<file path="config.mk">
export PLATFORM = ihp-sg13g2
export DESIGN_NAME = decode_stage_flat
export DESIGN_NICKNAME = d
export VERILOG_FILES = /design/src/rtl/cpu_common.sv /design/src/rtl/decode_stage_if.sv /design/src/rtl/decode_stage.sv /design/src/flat_wrapper.sv
export SDC_FILE = /design/constraint.sdc
export NUM_CORES = 1
export LEC_CHECK = 0
export BUFFER_PORTS_ARGS = -buffer_cell sg13g2_buf_1
export CAP_MARGIN = 20
export CORE_MARGIN = 20
export CORE_UTILIZATION = 42
export DETAILED_ROUTE_END_ITERATION = 16
export PLACE_DENSITY = 0.66
export SLEW_MARGIN = 15
export SYNTH_ARGS = -nofsm -noshare
export SYNTH_HDL_FRONTEND = slang
export SYNTH_SLANG_ARGS = --single-unit
</file>
<file path="constraint.sdc">
create_clock -name clk -period 1.4 [get_ports clk]
set_clock_uncertainty 0.05 [all_clocks]
set_input_delay 0.21 -clock clk [delete_from_list [all_inputs] [get_ports clk]]
set_output_delay 0.21 -clock clk [all_outputs]
set_load 0.01 [all_outputs]
</file>
<file path="src/rtl/cpu_common.sv">
// cpu_common: shared types for the vgacpu core.
// Holds the ALU opcode enumeration. ALU_SL is encoded as zero, so a
// cleared decode slot is also a valid "no ALU operation" slot.
package cpu_common;

  typedef enum logic [2:0] {
    ALU_SL  = 3'd0,
    ALU_SR  = 3'd1,
    ALU_ADD = 3'd2,
    ALU_SUB = 3'd3,
    ALU_AND = 3'd4,
    ALU_OR  = 3'd5,
    ALU_XOR = 3'd6,
    ALU_MUL = 3'd7
  } alu_operation_t;

endpackage

</file>
<file path="src/rtl/decode_stage_if.sv">
// decode_stage_if: fetch-side and execute-side handshakes of the decode stage.
//   flush                 : synchronous discard of everything in the stage
//   in_valid/in_ready     : fetch -> decode handshake, payload in_inst
//   out_valid/out_ready   : decode -> execute handshake
//   immediate, inst_type, rf_we, rf_write_addr, rx_re, rX_addr,
//   alu_en, alu_operation : decoded slot contents
// Modports: master = the side driving fetch data and execute ready,
//           slave  = the decode stage itself.
interface decode_stage_if #(
  parameter int IMM_W = 8
);
  localparam int INST_W = IMM_W + 8;

  logic                         flush;
  logic                         in_valid;
  logic [INST_W-1:0]            in_inst;
  logic                         in_ready;
  logic                         out_valid;
  logic                         out_ready;
  logic [IMM_W-1:0]             immediate;
  logic [1:0]                   inst_type;
  logic                         rf_we;
  logic [2:0]                   rf_write_addr;
  logic                         rx_re;
  logic [2:0]                   rX_addr;
  logic                         alu_en;
  cpu_common::alu_operation_t   alu_operation;

  modport master (
    output flush, in_valid, in_inst, out_ready,
    input  in_ready, out_valid, immediate, inst_type, rf_we, rf_write_addr,
           rx_re, rX_addr, alu_en, alu_operation
  );

  modport slave (
    input  flush, in_valid, in_inst, out_ready,
    output in_ready, out_valid, immediate, inst_type, rf_we, rf_write_addr,
           rx_re, rX_addr, alu_en, alu_operation
  );

endinterface

</file>
<file path="src/rtl/decode_stage.sv">
// decode_stage: elastic instruction-decode stage of the vgacpu core.
// Raw instructions from fetch are buffered in a DEPTH-entry FIFO; the FIFO
// head is decoded and registered into a single output slot for execute.
// Ports:
//   clk  : rising-edge clock
//   rst  : asynchronous active-high reset (drops everything in flight)
//   bus  : decode_stage_if.slave (fetch handshake, execute handshake, flush,
//          decoded fields)
// in_ready is purely a function of the FIFO count, so there is no
// combinational path from out_ready to in_ready.
module decode_stage #(
  parameter int IMM_W = 8,
  parameter int DEPTH = 2
) (
  input  logic            clk,
  input  logic            rst,
  decode_stage_if.slave   bus
);
  import cpu_common::*;

  localparam int INST_W = IMM_W + 8;
  localparam int PTR_W  = $clog2(DEPTH);
  localparam int CNT_W  = PTR_W + 1;

  typedef struct packed {
    logic           rf_we;
    logic [2:0]     rf_wa;
    logic           rx_re;
    logic [2:0]     rx_a;
    logic           alu_en;
    alu_operation_t alu_op;
  } dec_t;

  // Register-access decode of the low 11 instruction bits.
  // Everything not explicitly enabled stays zero.
  function automatic dec_t decode_fn(input logic [10:0] i);
    dec_t       d;
    logic [2:0] r;
    logic [2:0] s;
    logic [2:0] x;
    d = '0;
    r = i[7:5];
    s = i[4:2];
    x = i[10:8];
    case (i[1:0])
      2'b01: begin
        case (s)
          3'b000: begin
            d.rx_re = 1'b1;
            d.rx_a  = r;
          end
          3'b001: begin
            d.rf_we = 1'b1;
            d.rf_wa = r;
          end
          default: begin
            // ALU ops write the accumulator r0 and read rX = r.
            d.alu_en = 1'b1;
            d.rf_we  = 1'b1;
            d.rx_re  = 1'b1;
            d.rx_a   = r;
            case (s)
              3'b010:  d.alu_op = ALU_ADD;
              3'b011:  d.alu_op = ALU_SUB;
              3'b100:  d.alu_op = ALU_AND;
              3'b101:  d.alu_op = ALU_OR;
              3'b110:  d.alu_op = ALU_XOR;
              default: d.alu_op = ALU_MUL;
            endcase
          end
        endcase
      end
      2'b10: begin
        d.rf_we = 1'b1;
        d.rf_wa = r;
        d.rx_re = 1'b1;
        d.rx_a  = r;
      end
      2'b11: begin
        case (i[7:2])
          6'b100000: begin
            d.rf_we = 1'b1;
            d.rf_wa = x;
            d.rx_re = 1'b1;
          end
          6'b100001: begin
            d.rf_we = 1'b1;
            d.rx_re = 1'b1;
            d.rx_a  = x;
          end
          6'b110000, 6'b110001: begin
            d.alu_en = 1'b1;
            d.alu_op = i[2] ? ALU_SR : ALU_SL;
            d.rf_we  = 1'b1;
            d.rx_re  = 1'b1;
          end
          default: d = '0;
        endcase
      end
      default: d = '0;
    endcase
    return d;
  endfunction

  logic [INST_W-1:0] r_mem [DEPTH];
  logic [PTR_W-1:0]  r_rd_ptr;
  logic [PTR_W-1:0]  r_wr_ptr;
  logic [CNT_W-1:0]  r_count;

  logic              r_out_valid_p1;
  logic [IMM_W-1:0]  r_imm_p1;
  logic [1:0]        r_type_p1;
  dec_t              r_dec_p1;

  logic              w_in_ready;
  logic              w_push;
  logic              w_pop;
  logic [INST_W-1:0] w_head_p0;
  dec_t              w_dec_p0;

  assign w_in_ready = (r_count != CNT_W'(DEPTH));
  assign w_push     = bus.in_valid && w_in_ready && !bus.flush;
  assign w_pop      = (r_count != '0) && (!r_out_valid_p1 || bus.out_ready) && !bus.flush;

  // ---- stage p0: FIFO storage and head decode ----
  always_ff @(posedge clk) begin
    if (w_push) begin
      r_mem[r_wr_ptr] <= bus.in_inst;
    end
  end

  assign w_head_p0 = r_mem[r_rd_ptr];
  assign w_dec_p0  = decode_fn(w_head_p0[10:0]);

  always_ff @(posedge clk or posedge rst) begin
    if (rst) begin
      r_rd_ptr <= '0;
      r_wr_ptr <= '0;
      r_count  <= '0;
    end else if (bus.flush) begin
      r_rd_ptr <= '0;
      r_wr_ptr <= '0;
      r_count  <= '0;
    end else begin
      if (w_push) begin
        r_wr_ptr <= r_wr_ptr + PTR_W'(1);
      end
      if (w_pop) begin
        r_rd_ptr <= r_rd_ptr + PTR_W'(1);
      end
      case ({w_push, w_pop})
        2'b10:   r_count <= r_count + CNT_W'(1);
        2'b01:   r_count <= r_count - CNT_W'(1);
        default: r_count <= r_count;
      endcase
    end
  end

  // ---- stage p1: registered output slot ----
  // Flush only invalidates the slot; the decoded fields keep their value.
  always_ff @(posedge clk or posedge rst) begin
    if (rst) begin
      r_out_valid_p1 <= 1'b0;
      r_imm_p1       <= '0;
      r_type_p1      <= '0;
      r_dec_p1       <= '0;
    end else if (bus.flush) begin
      r_out_valid_p1 <= 1'b0;
    end else if (w_pop) begin
      r_out_valid_p1 <= 1'b1;
      r_imm_p1       <= w_head_p0[INST_W-1:8];
      r_type_p1      <= w_head_p0[1:0];
      r_dec_p1       <= w_dec_p0;
    end else if (bus.out_ready) begin
      r_out_valid_p1 <= 1'b0;
    end
  end

  assign bus.in_ready      = w_in_ready;
  assign bus.out_valid     = r_out_valid_p1;
  assign bus.immediate     = r_imm_p1;
  assign bus.inst_type     = r_type_p1;
  assign bus.rf_we         = r_dec_p1.rf_we;
  assign bus.rf_write_addr = r_dec_p1.rf_wa;
  assign bus.rx_re         = r_dec_p1.rx_re;
  assign bus.rX_addr       = r_dec_p1.rx_a;
  assign bus.alu_en        = r_dec_p1.alu_en;
  assign bus.alu_operation = r_dec_p1.alu_op;

endmodule

</file>
<file path="src/flat_wrapper.sv">
// flat-port wrapper written by rule: the top's interface ports become plain ports
module decode_stage_flat import cpu_common::*;
#(
  parameter int IMM_W = 8,
  parameter int DEPTH = 2
)
  (clk, rst, bus_flush, bus_in_valid, bus_in_inst, bus_out_ready, bus_in_ready, bus_out_valid, bus_immediate, bus_inst_type, bus_rf_we, bus_rf_write_addr, bus_rx_re, bus_rX_addr, bus_alu_en, bus_alu_operation);
  decode_stage_if #(.IMM_W(IMM_W)) bus_i ();
  input  logic clk;
  input  logic rst;
  input wire logic [$bits(bus_i.flush)-1:0] bus_flush;
  input wire logic [$bits(bus_i.in_valid)-1:0] bus_in_valid;
  input wire logic [$bits(bus_i.in_inst)-1:0] bus_in_inst;
  input wire logic [$bits(bus_i.out_ready)-1:0] bus_out_ready;
  output wire logic [$bits(bus_i.in_ready)-1:0] bus_in_ready;
  output wire logic [$bits(bus_i.out_valid)-1:0] bus_out_valid;
  output wire logic [$bits(bus_i.immediate)-1:0] bus_immediate;
  output wire logic [$bits(bus_i.inst_type)-1:0] bus_inst_type;
  output wire logic [$bits(bus_i.rf_we)-1:0] bus_rf_we;
  output wire logic [$bits(bus_i.rf_write_addr)-1:0] bus_rf_write_addr;
  output wire logic [$bits(bus_i.rx_re)-1:0] bus_rx_re;
  output wire logic [$bits(bus_i.rX_addr)-1:0] bus_rX_addr;
  output wire logic [$bits(bus_i.alu_en)-1:0] bus_alu_en;
  output wire logic [$bits(bus_i.alu_operation)-1:0] bus_alu_operation;
  assign bus_i.flush = bus_flush;
  assign bus_i.in_valid = bus_in_valid;
  assign bus_i.in_inst = bus_in_inst;
  assign bus_i.out_ready = bus_out_ready;
  assign bus_in_ready = bus_i.in_ready;
  assign bus_out_valid = bus_i.out_valid;
  assign bus_immediate = bus_i.immediate;
  assign bus_inst_type = bus_i.inst_type;
  assign bus_rf_we = bus_i.rf_we;
  assign bus_rf_write_addr = bus_i.rf_write_addr;
  assign bus_rx_re = bus_i.rx_re;
  assign bus_rX_addr = bus_i.rX_addr;
  assign bus_alu_en = bus_i.alu_en;
  assign bus_alu_operation = bus_i.alu_operation;
  decode_stage #(.IMM_W(IMM_W), .DEPTH(DEPTH)) u_core (.clk(clk), .rst(rst), .bus(bus_i));
endmodule
</file>
After elaboration in Yosys (flattened, before gate mapping)
Memories as Yosys holds them, arrays and structs flattened.
Index checks and enable logic that the tools add are counted.

word-level totals
  memories kept = 1
  output and inout port bits = 24
  bits of input ports = 21
  logic and storage cells = 74
  bits in registers = 27
  memory bits (writable) = 32

operators by class
  equality and inequality tests = 16
  bitwise operators = 1
  $add $sub $neg = 4
  mux-type cells = 23
  reduce and logical (&&, ||, !) cells = 17

memory list
  name          depth  bits a word  rd ports  clocked after Yosys merged registers in  wr ports  RTL line             source
  u_core.r_mem  2      16           1         0                                        1         decode_stage.sv:105  logic [INST_W-1:0] r_mem [DEPTH];

operators with widths
  operator             count
  $eq 6x6->1 const B   4
  $pmux 8 s3           1
  $pmux 3 s5           1
  $mux 1               12
  $mux 4               3
  $eq 3x3->1 const B   3
  $mux 3               3
  $pmux 4 s2           1
  $eq 2x2->1 const B   3
  $eq 3x2->1 const B   2
  $reduce_bool 2->1    3
  $reduce_bool 3->1    2
  $eq 2x1->1 const B   2
  $logic_and 1x1->1    4
  $pmux 2 s2           1
  $reduce_or 2->1      2
  $reduce_or 4->1      1
  $eq 3x1->1 const B   1
  $logic_not 3->1      1
  $add 1x1->1 const B  2
  $add 2x1->2 const B  1
  $logic_not 1->1      2
  $mux 2               1
  $ne 2x2->1 const B   1
  4 further kinds      4

Depth between registers and ports, before layout
Gate-level depths: netlist (run 1).

  depth in word-level cells = 7
  mapped depth = 7
  mapped depth without buffers = 5

Worst setup path after synthesis (run 1)
No wires, ideal clock.

  path kind = reg-to-reg
  start = register u_core.r_count[0]
  end = memory u_core.r_mem[0][10] (netlist bit)
  arrival = 0.867 ns
  setup time = 0.122 ns
  required time = 1.228 ns
  buffers on the path = 2
  setup slack = 0.362 ns
  clock period less this slack = 1.038 ns
  cell stages (with the launch flop) = 7
  cells stage by stage = dfrbpq_1 -> nand2b_2 -> nand2_2 -> nor3_1 -> buf_4 -> buf_8 -> mux2_1

on the way
  word-level cells in the longest chain between the ends = 5

ends and longest elaborated chain
  item                            RTL line             source
  from (decl)                     decode_stage.sv:108  logic [CNT_W-1:0] r_count;
  from (signal assigned)          decode_stage.sv:152  2'b10: r_count <= r_count + CNT_W'(1);
  from (signal assigned)          decode_stage.sv:153  2'b01: r_count <= r_count - CNT_W'(1);
  from (signal assigned)          decode_stage.sv:154  default: r_count <= r_count;
  $ne 2x2->1                      decode_stage.sv:121  assign w_in_ready = (r_count != CNT_W'(DEPTH));
  via bus_in_ready                flat_wrapper.sv:15   output wire logic [$bits(bus_i.in_ready)-1:0] bus_in_ready;
  $logic_and 1x1->1 (2 in a row)  decode_stage.sv:122  assign w_push = bus.in_valid && w_in_ready && !bus.flush;
  $mux 1                          decode_stage.sv:127  if (w_push) begin
  $mux 1 (implied by the code)    decode_stage.sv:128  r_mem[r_wr_ptr] <= bus.in_inst;
  to (decl)                       decode_stage.sv:105

The timed path passes the listed nets, and every way through them passes these cells.

Final worst setup path (run 1)
  start = register u_core.r_rd_ptr
  end = register u_core.r_dec_p1 (netlist bit u_core.bus.rX_addr[2])

on the way
  word-level cells in the longest chain between the ends = 4
  elaborated cells between the ends (all ways) = 9
  classes of those cells = eq/ne: 5; mux: 3; memory: 1

ends and longest elaborated chain
  item                                             RTL line                                source
  from (decl)                                      decode_stage.sv:106                     logic [PTR_W-1:0] r_rd_ptr;
  from (signal assigned)                           decode_stage.sv:149                     r_rd_ptr <= r_rd_ptr + PTR_W'(1);
  $mem_v2 2x16 (*)                                 --
  $eq 6x6->1 / $eq 3x1->1 (equally long branches)  decode_stage.sv:80, decode_stage.sv:47
  $mux 3 / $mux 4 (equally long branches)          decode_stage.sv:80, decode_stage.sv:47
  $pmux 8 s3 (*)                                   decode_stage.sv:45                      case (i[1:0])
  to (signal assigned)                             decode_stage.sv:173                     r_dec_p1 <= w_dec_p0;
  to (decl)                                        decode_stage.sv:113                     dec_t r_dec_p1;

Mark *: on every way between the ends. The rest lies on a longest branch, timed or not.
A chain may end at the register's enable or synchronous reset.

==> summary.md, run 1 <==
| Metric | Value |
|---|---|
| Status | complete, but fails checks |
| Failing checks | fanout limit |
| Yosys top cell area share | 57.2% |
| LEAKAGE | 377 nW |
| CP bufs+invs | 1 |
| Flops & latches, synth | 59 |
| Gr ovfl total | 0 |
| First-pass GRT wire length | 13200 µm |
| CTS tree | built |
| Metal4 routed WL | 95 µm |
| Post-synth cell types | 31 |
| Skew-Pair Late Insertion Delay | 320 ps |
| Most frequent CP cell | nor2b_1 |
| Initial DRT Pass Iterations | 4 |
| Required @ worst endpoint | 1550 ps |
| Switch Pwr | 0.00102 W |
| Max-Cap Viols | 0 |
| Sw Ratio | 19.9% |
| Fin worst setup slack | 179 ps |
| Internal power | 0.00412 W |
| Tmin final | 1220 ps |
| CP startpoint kind | flip-flop |
| Worst Hold Class | in -> reg |
| # H-tree levels | 4 |
| Site row count | 28 |
| YS warnings | 1 |
| Metal3 routed WL | 3780 µm |
| CP arrival | 1380 ps |
| Max Slew Vio Count | 0 |
| Sequential area share after synthesis | 57.2% |
| Final WL | 8190 µm |
| Fin crit share | 87.2% |
| Vias per cell | 5.56 |
| Reg clk slew, reported paths | 30 ps |
| Critical Path End Type | flip-flop |
| DIE AREA | 22400 µm² |
| Post-CTS setup buffer count | 0 |
| Top delay family on crit path | compound AO/OA/AOI/OAI gates |
| Antenna Nets Post-Route | 0 |
| PortBufs | 44 |
| Clock tree buffer depth | 2 |
| Initial core utilization | 43.6% |
| RePlAce Congestion | 0.480 |
| Worst hold slack | 13.0 ps |
| GRT Total Usage | 5.43% |
| R2R cell count | 6 |
| Crit path max-delay cell type | dfrbpq_1 |
| Unrepaired setup endpoints after global routing | false |
| WL/cell | 23.1 µm |
| Width of the die | 150 µm |
| Slowest cell delay on critical path | 250 ps |
| PD cells | 850 nW/µm² |
| Clk Tree Root Cell | buf_4 |
| Setup_tns | 0 ps |
| Max-fanout violation count | 1 |
| Antenna Cells | 0 |
| Seq pwr share | 58.9% |
| Final setup vio count | 0 |
| Final hold vios | 0 |
| Die Y | 150 µm |
| Vias in the first global route | 2117 |
| Hold_buf cts | 0 |
| Worst-Margin Slew | 322 ps |
| Fin nets | 372 |
| P&R area growth vs syn | 19.7% |
| Peak VDD IR | 0.00531 V |
| Synthesized instance count | 247 |
| Max Clk Rate | 819 MHz |
| Top cells by area, synth | dfrbpq_1, mux2_1, a21oi_1 |
| WL Metal2 | 4310 µm |
| Fin cells | 354 |
| Combinational Power Share | 15.2% |
| Post-synth top area cell | dfrbpq_1 |
| Drt initial violations | 47 |
| Post-route design area | 6050 µm² |
| Placed Instances | 332 |
| Slew HR | 87.2% |
| Clock Sink Count | 59 |
| CTS Buf Count | 17 |
| Dpl cell area | 5630 µm² |
| Tap cells | 0 |
| Most frequent cells in the layout | buf_1, dfrbpq_1, mux2_1 |
| Antenna violations before repair | 0 |
| Vias post-DR | 1967 |
| CTS resizes | 0 |
| Crit-path max FO | 8 |
| Post-place setup slack | 154 ps |
| Cell area after synthesis | 5050 µm² |
| WP depth | 6 |
| Clk network pwr share | 25.9% |
| Crit Path Category | reg -> reg |
| Largest net degree at the start of global routing | 17 |
| Hold-critical path depth | 3 |
| Core area | 11600 µm² |
| CP Cell Sequence | buf_1, nor2b_1, a22oi_1, nor2b_1, a221oi_1, nor2_1 |
| R2r setup slk | 180 ps |
| Dpl hpwl | 6470 µm |
| Mean Syn Cell Area | 20.4 µm² |
| # IOs | 45 |
| Share of cells above drive strength 1 | 9.32% |
| Remaining DRCs | 0 |
state kept, by name (all words and copies together), names as in the netlist:
name	cells
u_core.bus.inst_type	2
u_core.bus.rx_re	1
u_core.bus.alu_operation	3
u_core.r_rd_ptr	1
u_core.r_wr_ptr	1
u_core.bus.rf_write_addr	3
u_core.r_count	2
u_core.bus.out_valid	1
u_core.bus.rf_we	1
u_core.r_mem	32
u_core.bus.alu_en	1
u_core.bus.immediate	8
u_core.bus.rX_addr	3
tightest hold or removal path, stage by stage:
cell,delay [ps]
buf_1,70
nand2_1,40
o21ai_1,40
per-layer routing:
metal   part of all wire (%)  GRT usage (%)
Metal2                    53           13.4
Metal3                    46           8.86
Metal4                   1.2              0
Metal5                     0              0
cells in the mapped netlist:
| cell | number |
|---|---|
| buf_16 | 1 |
| or2_1 | 1 |
| dfrbpq_1 | 59 |
| nand3b_1 | 1 |
| nor4_2 | 2 |
| buf_8 | 2 |
| xnor2_1 | 1 |
| buf_4 | 2 |
| o21ai_1 | 11 |
| nor2b_2 | 2 |
| nor2_1 | 34 |
| a22oi_1 | 4 |
| nor3_2 | 2 |
| buf_1 | 1 |
| a221oi_1 | 6 |
| nor2_2 | 1 |
| nand2b_1 | 5 |
| nor2b_1 | 15 |
| nand2_1 | 7 |
| a21oi_1 | 28 |
| buf_2 | 5 |
| mux2_1 | 39 |
| nor3_1 | 2 |
| xor2_1 | 1 |
| inv_1 | 6 |
| nand2b_2 | 1 |
| tiehi | 1 |
| and2_1 | 1 |
| nand3_1 | 1 |
| a21o_1 | 3 |
| nand2_2 | 2 |
layout make-up:
class | instances | area (µm²)
Clock buffer | 17 | 392
Clock inverter | 5 | 27.2
Fill cell | 666 | 5540
Inverter | 6 | 32.7
Multi-Input combinational cell | 170 | 1950
Sequential cell | 59 | 2890
Tie cell | 32 | 232
Timing Repair Buffer | 65 | 526
logic make-up (layout without fill, tap and decap cells):
logic type             count (synthesis)  after routing  synth area share (%)
AND/OR/NAND/NOR                       77             77                  13.6
flip-flops                            59             59                  57.2
AO/OA/AOI/OAI                         52             52                  10.3
multiplexers                          39             39                  14.0
buffers and inverters                 17             93                  4.10
XOR/XNOR                               2              2                 0.575
other                                  1             32                 0.144
final timing paths:
check,startpoint,to
worst max-delay path,u_core.r_rd_ptr,u_core.bus.rX_addr[2]
worst min-delay path,bus_in_inst[1],u_core.r_mem[0][1]
worst max register to register,u_core.r_rd_ptr,u_core.bus.rX_addr[2]
worst min register to register,u_core.bus.alu_operation[1],u_core.bus.alu_operation[1]
max in group asynchronous,rst,u_core.bus.rf_write_addr[0]
min in group asynchronous,rst,u_core.bus.immediate[5]
stage by stage:
step,util [%],total power (W)
5_1_grt,52.2,0.00538
3_5_place_dp,48.6,0.00385
6_report,52.2,0.00514
2_1_floorplan,-,0.00357
4_1_cts,52.2,0.00520
3_3_place_gp,48.6,0.00383
power groups by stage:
stage	clock, W	sequential (W)	combinational, W
after floorplan	0	0.00304	0.000532
after global placement	0	0.00305	0.000783
after detailed placement	0	0.00305	0.000796
after CTS	0.00137	0.00303	0.000800
after global routing	0.00143	0.00307	0.000883
final	0.00133	0.00303	0.000783
Power figures use the tool's default switching activity.
==> run 2, diff against run 1 <==
CORE_MARGIN = 25   (was 20)
RECOVER_POWER = 100   (was unset)
clock period = 1.6 ns   (was 1.4 ns; I/O delays follow)
==> run 2 against run 1 <==
The run still ends with fanout limit unresolved. Register-to-register slack gained 80 ps. Largest cell class unchanged. Power shrank 13%. Largest power group unchanged. Worst setup slack gained 83 ps.
==> summary.md, run 2 (same netlist as run 1, synthesis figures left out) <==
| Metric | Value |
|---|---|
| Status | complete, but fails checks |
| Failing checks | fanout limit |
| Clock tree buffer depth | 2 (unchanged) |
| R2R cell count | 5 (-1) |
| PD cells | 752 nW/µm² (-12%) |
| Antenna Cells | 0 (unchanged) |
| Gr ovfl total | 0 (unchanged) |
| Worst-Margin Slew | 301 ps (-20.8 ps) |
| Tap cells | 0 (unchanged) |
| Final hold vios | 0 (unchanged) |
| Clk Tree Root Cell | buf_4 |
| Skew-Pair Late Insertion Delay | 330 ps (about the same) |
| Critical Path End Type | flip-flop |
| Crit-path max FO | 7 (-1) |
| Max Slew Vio Count | 0 (unchanged) |
| Final WL | 8510 µm (+4.0%) |
| Max reg flops | 32 (unchanged) |
| Clock Sink Count | 59 (unchanged) |
| Hold-critical path depth | 3 (unchanged) |
| Vias per cell | 5.48 (-1.3%) |
| Required @ worst endpoint | 1760 ps (+210 ps) |
| Drt initial violations | 73 (+55%) |
| CTS tree | built |
| Max Clk Rate | 747 MHz (-8.7%) |
| Dpl hpwl | 6680 µm (+3.3%) |
| First-pass GRT wire length | 13700 µm (+3.9%) |
| CP startpoint kind | flip-flop |
| Reg-to-Reg Start | u_core.r_count[0] |
| Antenna Nets Post-Route | 0 (unchanged) |
| Switch Pwr | 0.000903 W (-12%) |
| Post-CTS setup buffer count | 0 (unchanged) |
| RePlAce Congestion | 0.487 (+1.4%) |
| Final setup vio count | 0 (unchanged) |
| Metal4 usage | 0% (unchanged) |
| Vias post-DR | 1952 (-0.76%) |
| CTS Buf Count | 17 (unchanged) |
| Max-fanout violation count | 1 (unchanged) |
| RR Endpoint | u_core.r_mem[0][8] |
| Slew HR | 88.0% (+0.83 points) |
| Worst Hold Class | in -> reg |
| Worst Min Path Start | bus_in_inst[1] |
| Initial core utilization | 43.8% (+0.19 points) |
| Fin cells | 356 (+0.56%) |
| Largest net degree at the start of global routing | 17 (unchanged) |
| Seq pwr share | 58.7% (-0.2 points) |
| Internal power | 0.00359 W (-13%) |
| Site row count | 28 (unchanged) |
| Tmin final | 1340 ps (+117 ps) |
| Remaining DRCs | 0 (unchanged) |
| Fin nets | 374 (+0.54%) |
| Combinational Power Share | 15.1% (about the same) |
| WL/cell | 23.9 µm (+3.4%) |
| Finished Core Util | 51.8% (-0.35 points) |
| Most frequent cells in the layout | buf_1, dfrbpq_1, mux2_1 |
| Width of the die | 160 µm (+6.7%) |
| Sw Ratio | 20.1% (+0.19 points) |
| Antenna violations before repair | 0 (unchanged) |
| Global Route Metal2 Usage | 12.3% (-1.1 points) |
| Setup_tns | 0 ps (unchanged) |
| Vias in the first global route | 2149 (+1.5%) |
| DIE AREA | 25500 µm² (+14%) |
| Max-Cap Viols | 0 (unchanged) |
| Clk network pwr share | 26.2% (+0.3 points) |
| Worst hold slack | 24.2 ps (+11.2 ps) |
| R2r setup slk | 260 ps (+80 ps) |
| # H-tree levels | 4 (unchanged) |
| Crit Path Category | reg -> reg |
| Most common cell after layout, fill and taps aside | buf_1 |
| Hold_buf cts | 0 (unchanged) |
| Share of cells above drive strength 1 | 5.90% (-3.4 points) |
| P&R area growth vs syn | 18.4% |
| Global routing usage on Metal3 | 7.75% (-1.1 points) |
| GR peak layer | Metal2 |
| # IOs | 45 (unchanged) |
| Placed Instances | 334 (+0.60%) |
| Initial DRT Pass Iterations | 4 (unchanged) |
| LEAKAGE | 375 nW (-0.55%) |
| CP arrival | 1500 ps (+120 ps) |
| GRT Total Usage | 4.88% (-0.54 points) |
| PortBufs | 44 (unchanged) |
| Core area | 11500 µm² (-0.44%) |
| Fin crit share | 83.6% (-3.6 points) |
| Unrepaired setup endpoints after global routing | false |
| Die Y | 160 µm (+6.7%) |
| Hold-critical path endpoint | u_core.r_mem[0][1] |
| Biggest register | u_core.r_mem |
| Reg clk slew, reported paths | 30 ps (about the same) |
| CTS resizes | 0 (unchanged) |
| Peak VDD IR | 0.00507 V (-4.4%) |
## run 2: area by class of cell
type                            instances  area [µm²]
Timing Repair Buffer                   67         486
Multi-Input combinational cell        170        1920
Clock buffer                           17         392
Clock inverter                          5        27.2
Inverter                                6        32.7
Fill cell                             660        5550
Tie cell                               32         232
Sequential cell                        59        2890
## run 2: critical path: stages (launching register included)
cell      delay (ps)
dfrbpq_1         210
nand2b_1         120
nand2_1          120
nor3_1           270
buf_1            250
mux2_1           200
## run 2: per-layer routing
layer | vias to the layer above | wire length, µm
Metal1 | 1083 | -
Metal2 | 848 | 4730
Metal3 | 19 | 3730
Metal4 | 2 | 51
Metal5 | - | 2
## run 2: how the worst max path moves through the flow
stage / startpoint / to / slack (ps)
after floorplan: bus_flush / u_core.bus.inst_type[1] / 560
after global placement: bus_in_valid / u_core.r_mem[0][10] / 310
after detailed placement: bus_in_valid / u_core.r_mem[0][7] / 260
after CTS: u_core.r_rd_ptr / u_core.bus.rf_write_addr[0] / 300
after global routing: u_core.r_rd_ptr / u_core.bus.rX_addr[2] / 140
final: u_core.r_count[0] / u_core.r_mem[0][8] / 260
## run 2: through the flow
stage | area, µm² | power (W) | setup slack (ps)
after floorplan | 5270 | 0.00312 | 559
after global placement | 5590 | 0.00334 | 309
after detailed placement | 5590 | 0.00336 | 260
after CTS | 6010 | 0.00455 | 301
after global routing | 5980 | 0.00472 | 139
final | 5980 | 0.00449 | 262
## run 2: power groups by stage
| stage | Clock (W) | Sequential (W) | Combinational [W] |
|---|---|---|---|
| after floorplan | 0 | 0.00266 | 0.000466 |
| after global placement | 0 | 0.00266 | 0.000685 |
| after detailed placement | 0 | 0.00266 | 0.000693 |
| after CTS | 0.00120 | 0.00265 | 0.000699 |
| after global routing | 0.00126 | 0.00268 | 0.000773 |
| final | 0.00118 | 0.00264 | 0.000678 |
==> run 3, diff against run 2 <==
ABC_AREA = 1   (was unset)
clock period = 1.3 ns   (was 1.6 ns; I/O delays follow)
==> run 3 against run 2 <==
The flow still finishes with violations (fanout limit). Combinational power increased to 2.7 times the previous value. Global-route usage about the same. Worst hold slack got worse by 7.5 ps. Die area increased by 1.9%. Synthesized area increased by 2.7%. Clock power increased by 23%. Via count increased by 20%. Wire length increased by 2.7%. Register-to-register slack got worse by 130 ps. First-iteration DRC count increased by 88%. Sequential power increased by 44%.
==> summary.md, run 3 <==
| Metric | Value |
|---|---|
| Top cells by area, synth | dfrbpq_1, nand2_1, o21ai_1 |
| Most frequent CP cell | nand2_1 |
| Critical Path End Type | flip-flop |
| Failing checks | fanout limit |
| Metal4 routed WL | 177 µm (+250%) |
| Fin nets | 476 (+27%) |
| Crit-path max FO | 8 (+1) |
| Top_reg_cell synth | dfrbpq_1 |
| Cell area after synthesis | 5190 µm² (+2.7%) |
| Biggest register | u_core.r_mem |
| Max Clk Rate | 857 MHz (+15%) |
| CP Cell Sequence | inv_4, buf_2, nand2_1, nand2_1, nand2_1, nor2_1, nand2_1, nand2_1, nand3_1, nand2_1 |
| Antenna violations before repair | 0 (unchanged) |
| CTS tree | built |
| Clock tree buffer depth | 2 (unchanged) |
| Largest net degree at the start of global routing | 17 (unchanged) |
| Cell with the most instances after synthesis | nand2_1 |
| Clock Sink Count | 59 (unchanged) |
| Metal3 routed WL | 4110 µm (+10%) |
| Crit Path Category | reg -> reg |
| DIE AREA | 26000 µm² (+1.9%) |
| Dpl hpwl | 6930 µm (+3.7%) |
| YS warnings | 1 (unchanged) |
| Top delay family on crit path | simple AND/OR/NAND/NOR gates |
| Worst-Margin Slew | 236 ps (-65.0 ps) |
| Skew-Pair Late Insertion Delay | 320 ps (about the same) |
| Fin crit share | 89.8% (+6.2 points) |
| Drt initial violations | 137 (+88%) |
| RePlAce Congestion | 0.495 (+1.8%) |
| WP depth | 10 (+5) |
| Worst Hold Class | in -> reg |
| Antenna Nets Post-Route | 0 (unchanged) |
| Clk Tree Root Cell | buf_4 |
| Initial core utilization | 42.9% (-0.92 points) |
| WL Metal2 | 4460 µm (-5.8%) |
| Peak VDD IR | 0.0229 V (+350%) |
| Top cells by count, synth | nand2_1, dfrbpq_1, o21ai_1 |
| # IOs | 45 (unchanged) |
| Width of the die | 161 µm (+0.93%) |
| Most common cell after layout, fill and taps aside | nand2_1 |
| Vias per cell | 5.13 (-6.5%) |
| Final WL | 8740 µm (+2.7%) |
| Final setup vio count | 0 (unchanged) |
| # H-tree levels | 4 (unchanged) |
| CP bufs+invs | 2 (+1) |
| # fillers | 730 (+11%) |
| Vias post-DR | 2348 (+20%) |
| Remaining DRCs | 0 (unchanged) |
| Post-place setup slack | 68.5 ps (-192 ps) |
| Tap cells | 0 (unchanged) |
| Final hold vios | 0 (unchanged) |
| Hold-critical path depth | 3 (unchanged) |
| Unrepaired setup endpoints after global routing | false |
| Tmin final | 1170 ps (-171 ps) |
| Required @ worst endpoint | 1460 ps (-300 ps) |
| Setup_tns | 0 ps (unchanged) |
| Most frequent cells in the layout | nand2_1, buf_1, o21ai_1, dfrbpq_1, inv_1 |
| GRT Total Usage | 4.93% (+0.046 points) |
| CP arrival | 1330 ps (-170 ps) |
| Max Slew Vio Count | 0 (unchanged) |
| Status | complete, but fails checks |
| Synthesized instance count | 340 (+38%) |
| Slowest cell delay on critical path | 220 ps (-50 ps) |
| Die Y | 161 µm (+0.93%) |
| Reg clk slew, reported paths | 30 ps (about the same) |
| WL/cell | 19.1 µm (-20%) |
| Sequential area share after synthesis | 55.7% (-1.5 points) |
| Core area | 12100 µm² (+4.9%) |
| Max-Cap Viols | 0 (unchanged) |
| Max reg flops | 32 (unchanged) |
| Fin worst setup slack | 133 ps (-129 ps) |
| Site row count | 29 (+3.6%) |
| Yosys top cell area share | 55.7% (-1.5 points) |
| First-pass GRT wire length | 14400 µm (+5.5%) |
| Flops & latches, synth | 59 (unchanged) |
| Share of cells above drive strength 1 | 7.21% (+1.3 points) |
| PD cells | 1110 nW/µm² (+48%) |
| Initial DRT Pass Iterations | 6 (+2) |
| Mean Syn Cell Area | 15.3 µm² (-25%) |
| Crit path max-delay cell type | dfrbpq_2 |
| CP startpoint kind | flip-flop |
| Antenna Cells | 0 (unchanged) |
| R2R cell count | 10 (+5) |
| Max-fanout violation count | 1 (unchanged) |
| CTS Buf Count | 17 (unchanged) |
| LEAKAGE | 387 nW (+3.3%) |
| Post-synth cell types | 23 (-26%) |
| Vias in the first global route | 2508 (+17%) |
| PortBufs | 44 (unchanged) |
| Post-synth top area cell | dfrbpq_1 |
| Gr ovfl total | 0 (unchanged) |
| Slew HR | 90.6% (+2.6 points) |
| P&R area growth vs syn | 22.2% |
-- run 3: cell count changes after synthesis, sizes merged, moves of 6 or more --
cell    delta
mux2      -38
inv       +37
a221oi     -6
a21oi     -21
nor2      -14
o21ai     +47
nand2     +86
nand2b     +8
-- run 3: kinds of logic (layout without fill, tap and decap cells) --
logic type / after synthesis / after routing / share of synthesized area [%]
other: 1 / 32 / 0.140
buffers and inverters: 58 / 145 / 7.94
XOR/XNOR: 2 / 2 / 0.560
multiplexers: 1 / 1 / 0.350
AO/OA/AOI/OAI: 67 / 67 / 11.8
AND/OR/NAND/NOR: 152 / 152 / 23.5
flip-flops: 59 / 59 / 55.7
-- run 3: area by class of cell --
type / count / area (µm²) / area share, %
Tie cell: 32 / 232 / 3.66
Sequential cell: 59 / 2890 / 45.6
Clock buffer: 17 / 392 / 6.18
Inverter: 43 / 240 / 3.78
Multi-Input combinational cell: 222 / 1860 / 29.4
Clock inverter: 5 / 27.2 / 0.429
Timing Repair Buffer: 80 / 691 / 10.9
-- run 3: routing by layer --
layer | up-vias | part of all wire [%] | track usage (%)
Metal5 | - | 0 | 0
Metal4 | 0 | 2.0 | 0.0871
Metal3 | 20 | 47 | 8.26
Metal2 | 1010 | 51 | 11.7
Metal1 | 1318 | - | -
-- run 3: stage by stage --
stage,total power (W),instance area [µm²],utilization [%],hold WS (ps),cells
after floorplan,0.00511,5410,-,215,371
after global placement,0.00560,5790,47.8,226,426
after detailed placement,0.00564,5790,47.8,231,426
after CTS,0.00713,6320,52.2,3.96,455
after global routing,0.00753,6340,52.4,3.63,458
final,0.00705,6340,52.4,16.7,458
-- run 3: power breakdown --
part	internal (W)	switching, W
clock network	0.000935	0.000516
logic	0.000738	0.00108
registers	0.00353	0.000251
total	0.00521	0.00184
-- run 3: path summary, 6_finish.rpt --
path	startpoint	end	slack (ps)
max reg2reg	u_core.r_rd_ptr	u_core.bus.alu_operation[0]	130
min reg2reg	u_core.r_mem[1][6]	u_core.r_mem[1][6]	240
max in group asynchronous	rst	u_core.bus.rf_write_addr[2]	800
min	bus_in_inst[3]	u_core.r_mem[0][3]	20
min in group asynchronous	rst	u_core.bus.alu_operation[0]	90
max	u_core.r_rd_ptr	u_core.bus.alu_operation[0]	130
-- run 3: worst register-to-register path, stage by stage (launching register included) --
cell and delay [ps]:
dfrbpq_2 220, inv_4 50, buf_2 120, nand2_1 60, nand2_1 60, nand2_1 100
nor2_1 100, nand2_1 70, nand2_1 70, nand3_1 90, nand2_1 40
-- run 3: what timing repair did --
| item | CTS | global route |
|---|---|---|
| gates resized for setup | 0 | 2 |
| hold endpoints to repair | 10 | 2 |
| endpoints found under the setup margin | 0 | 22 |
| setup buffers | 0 | 1 |
| hold buffers | 7 | 2 |
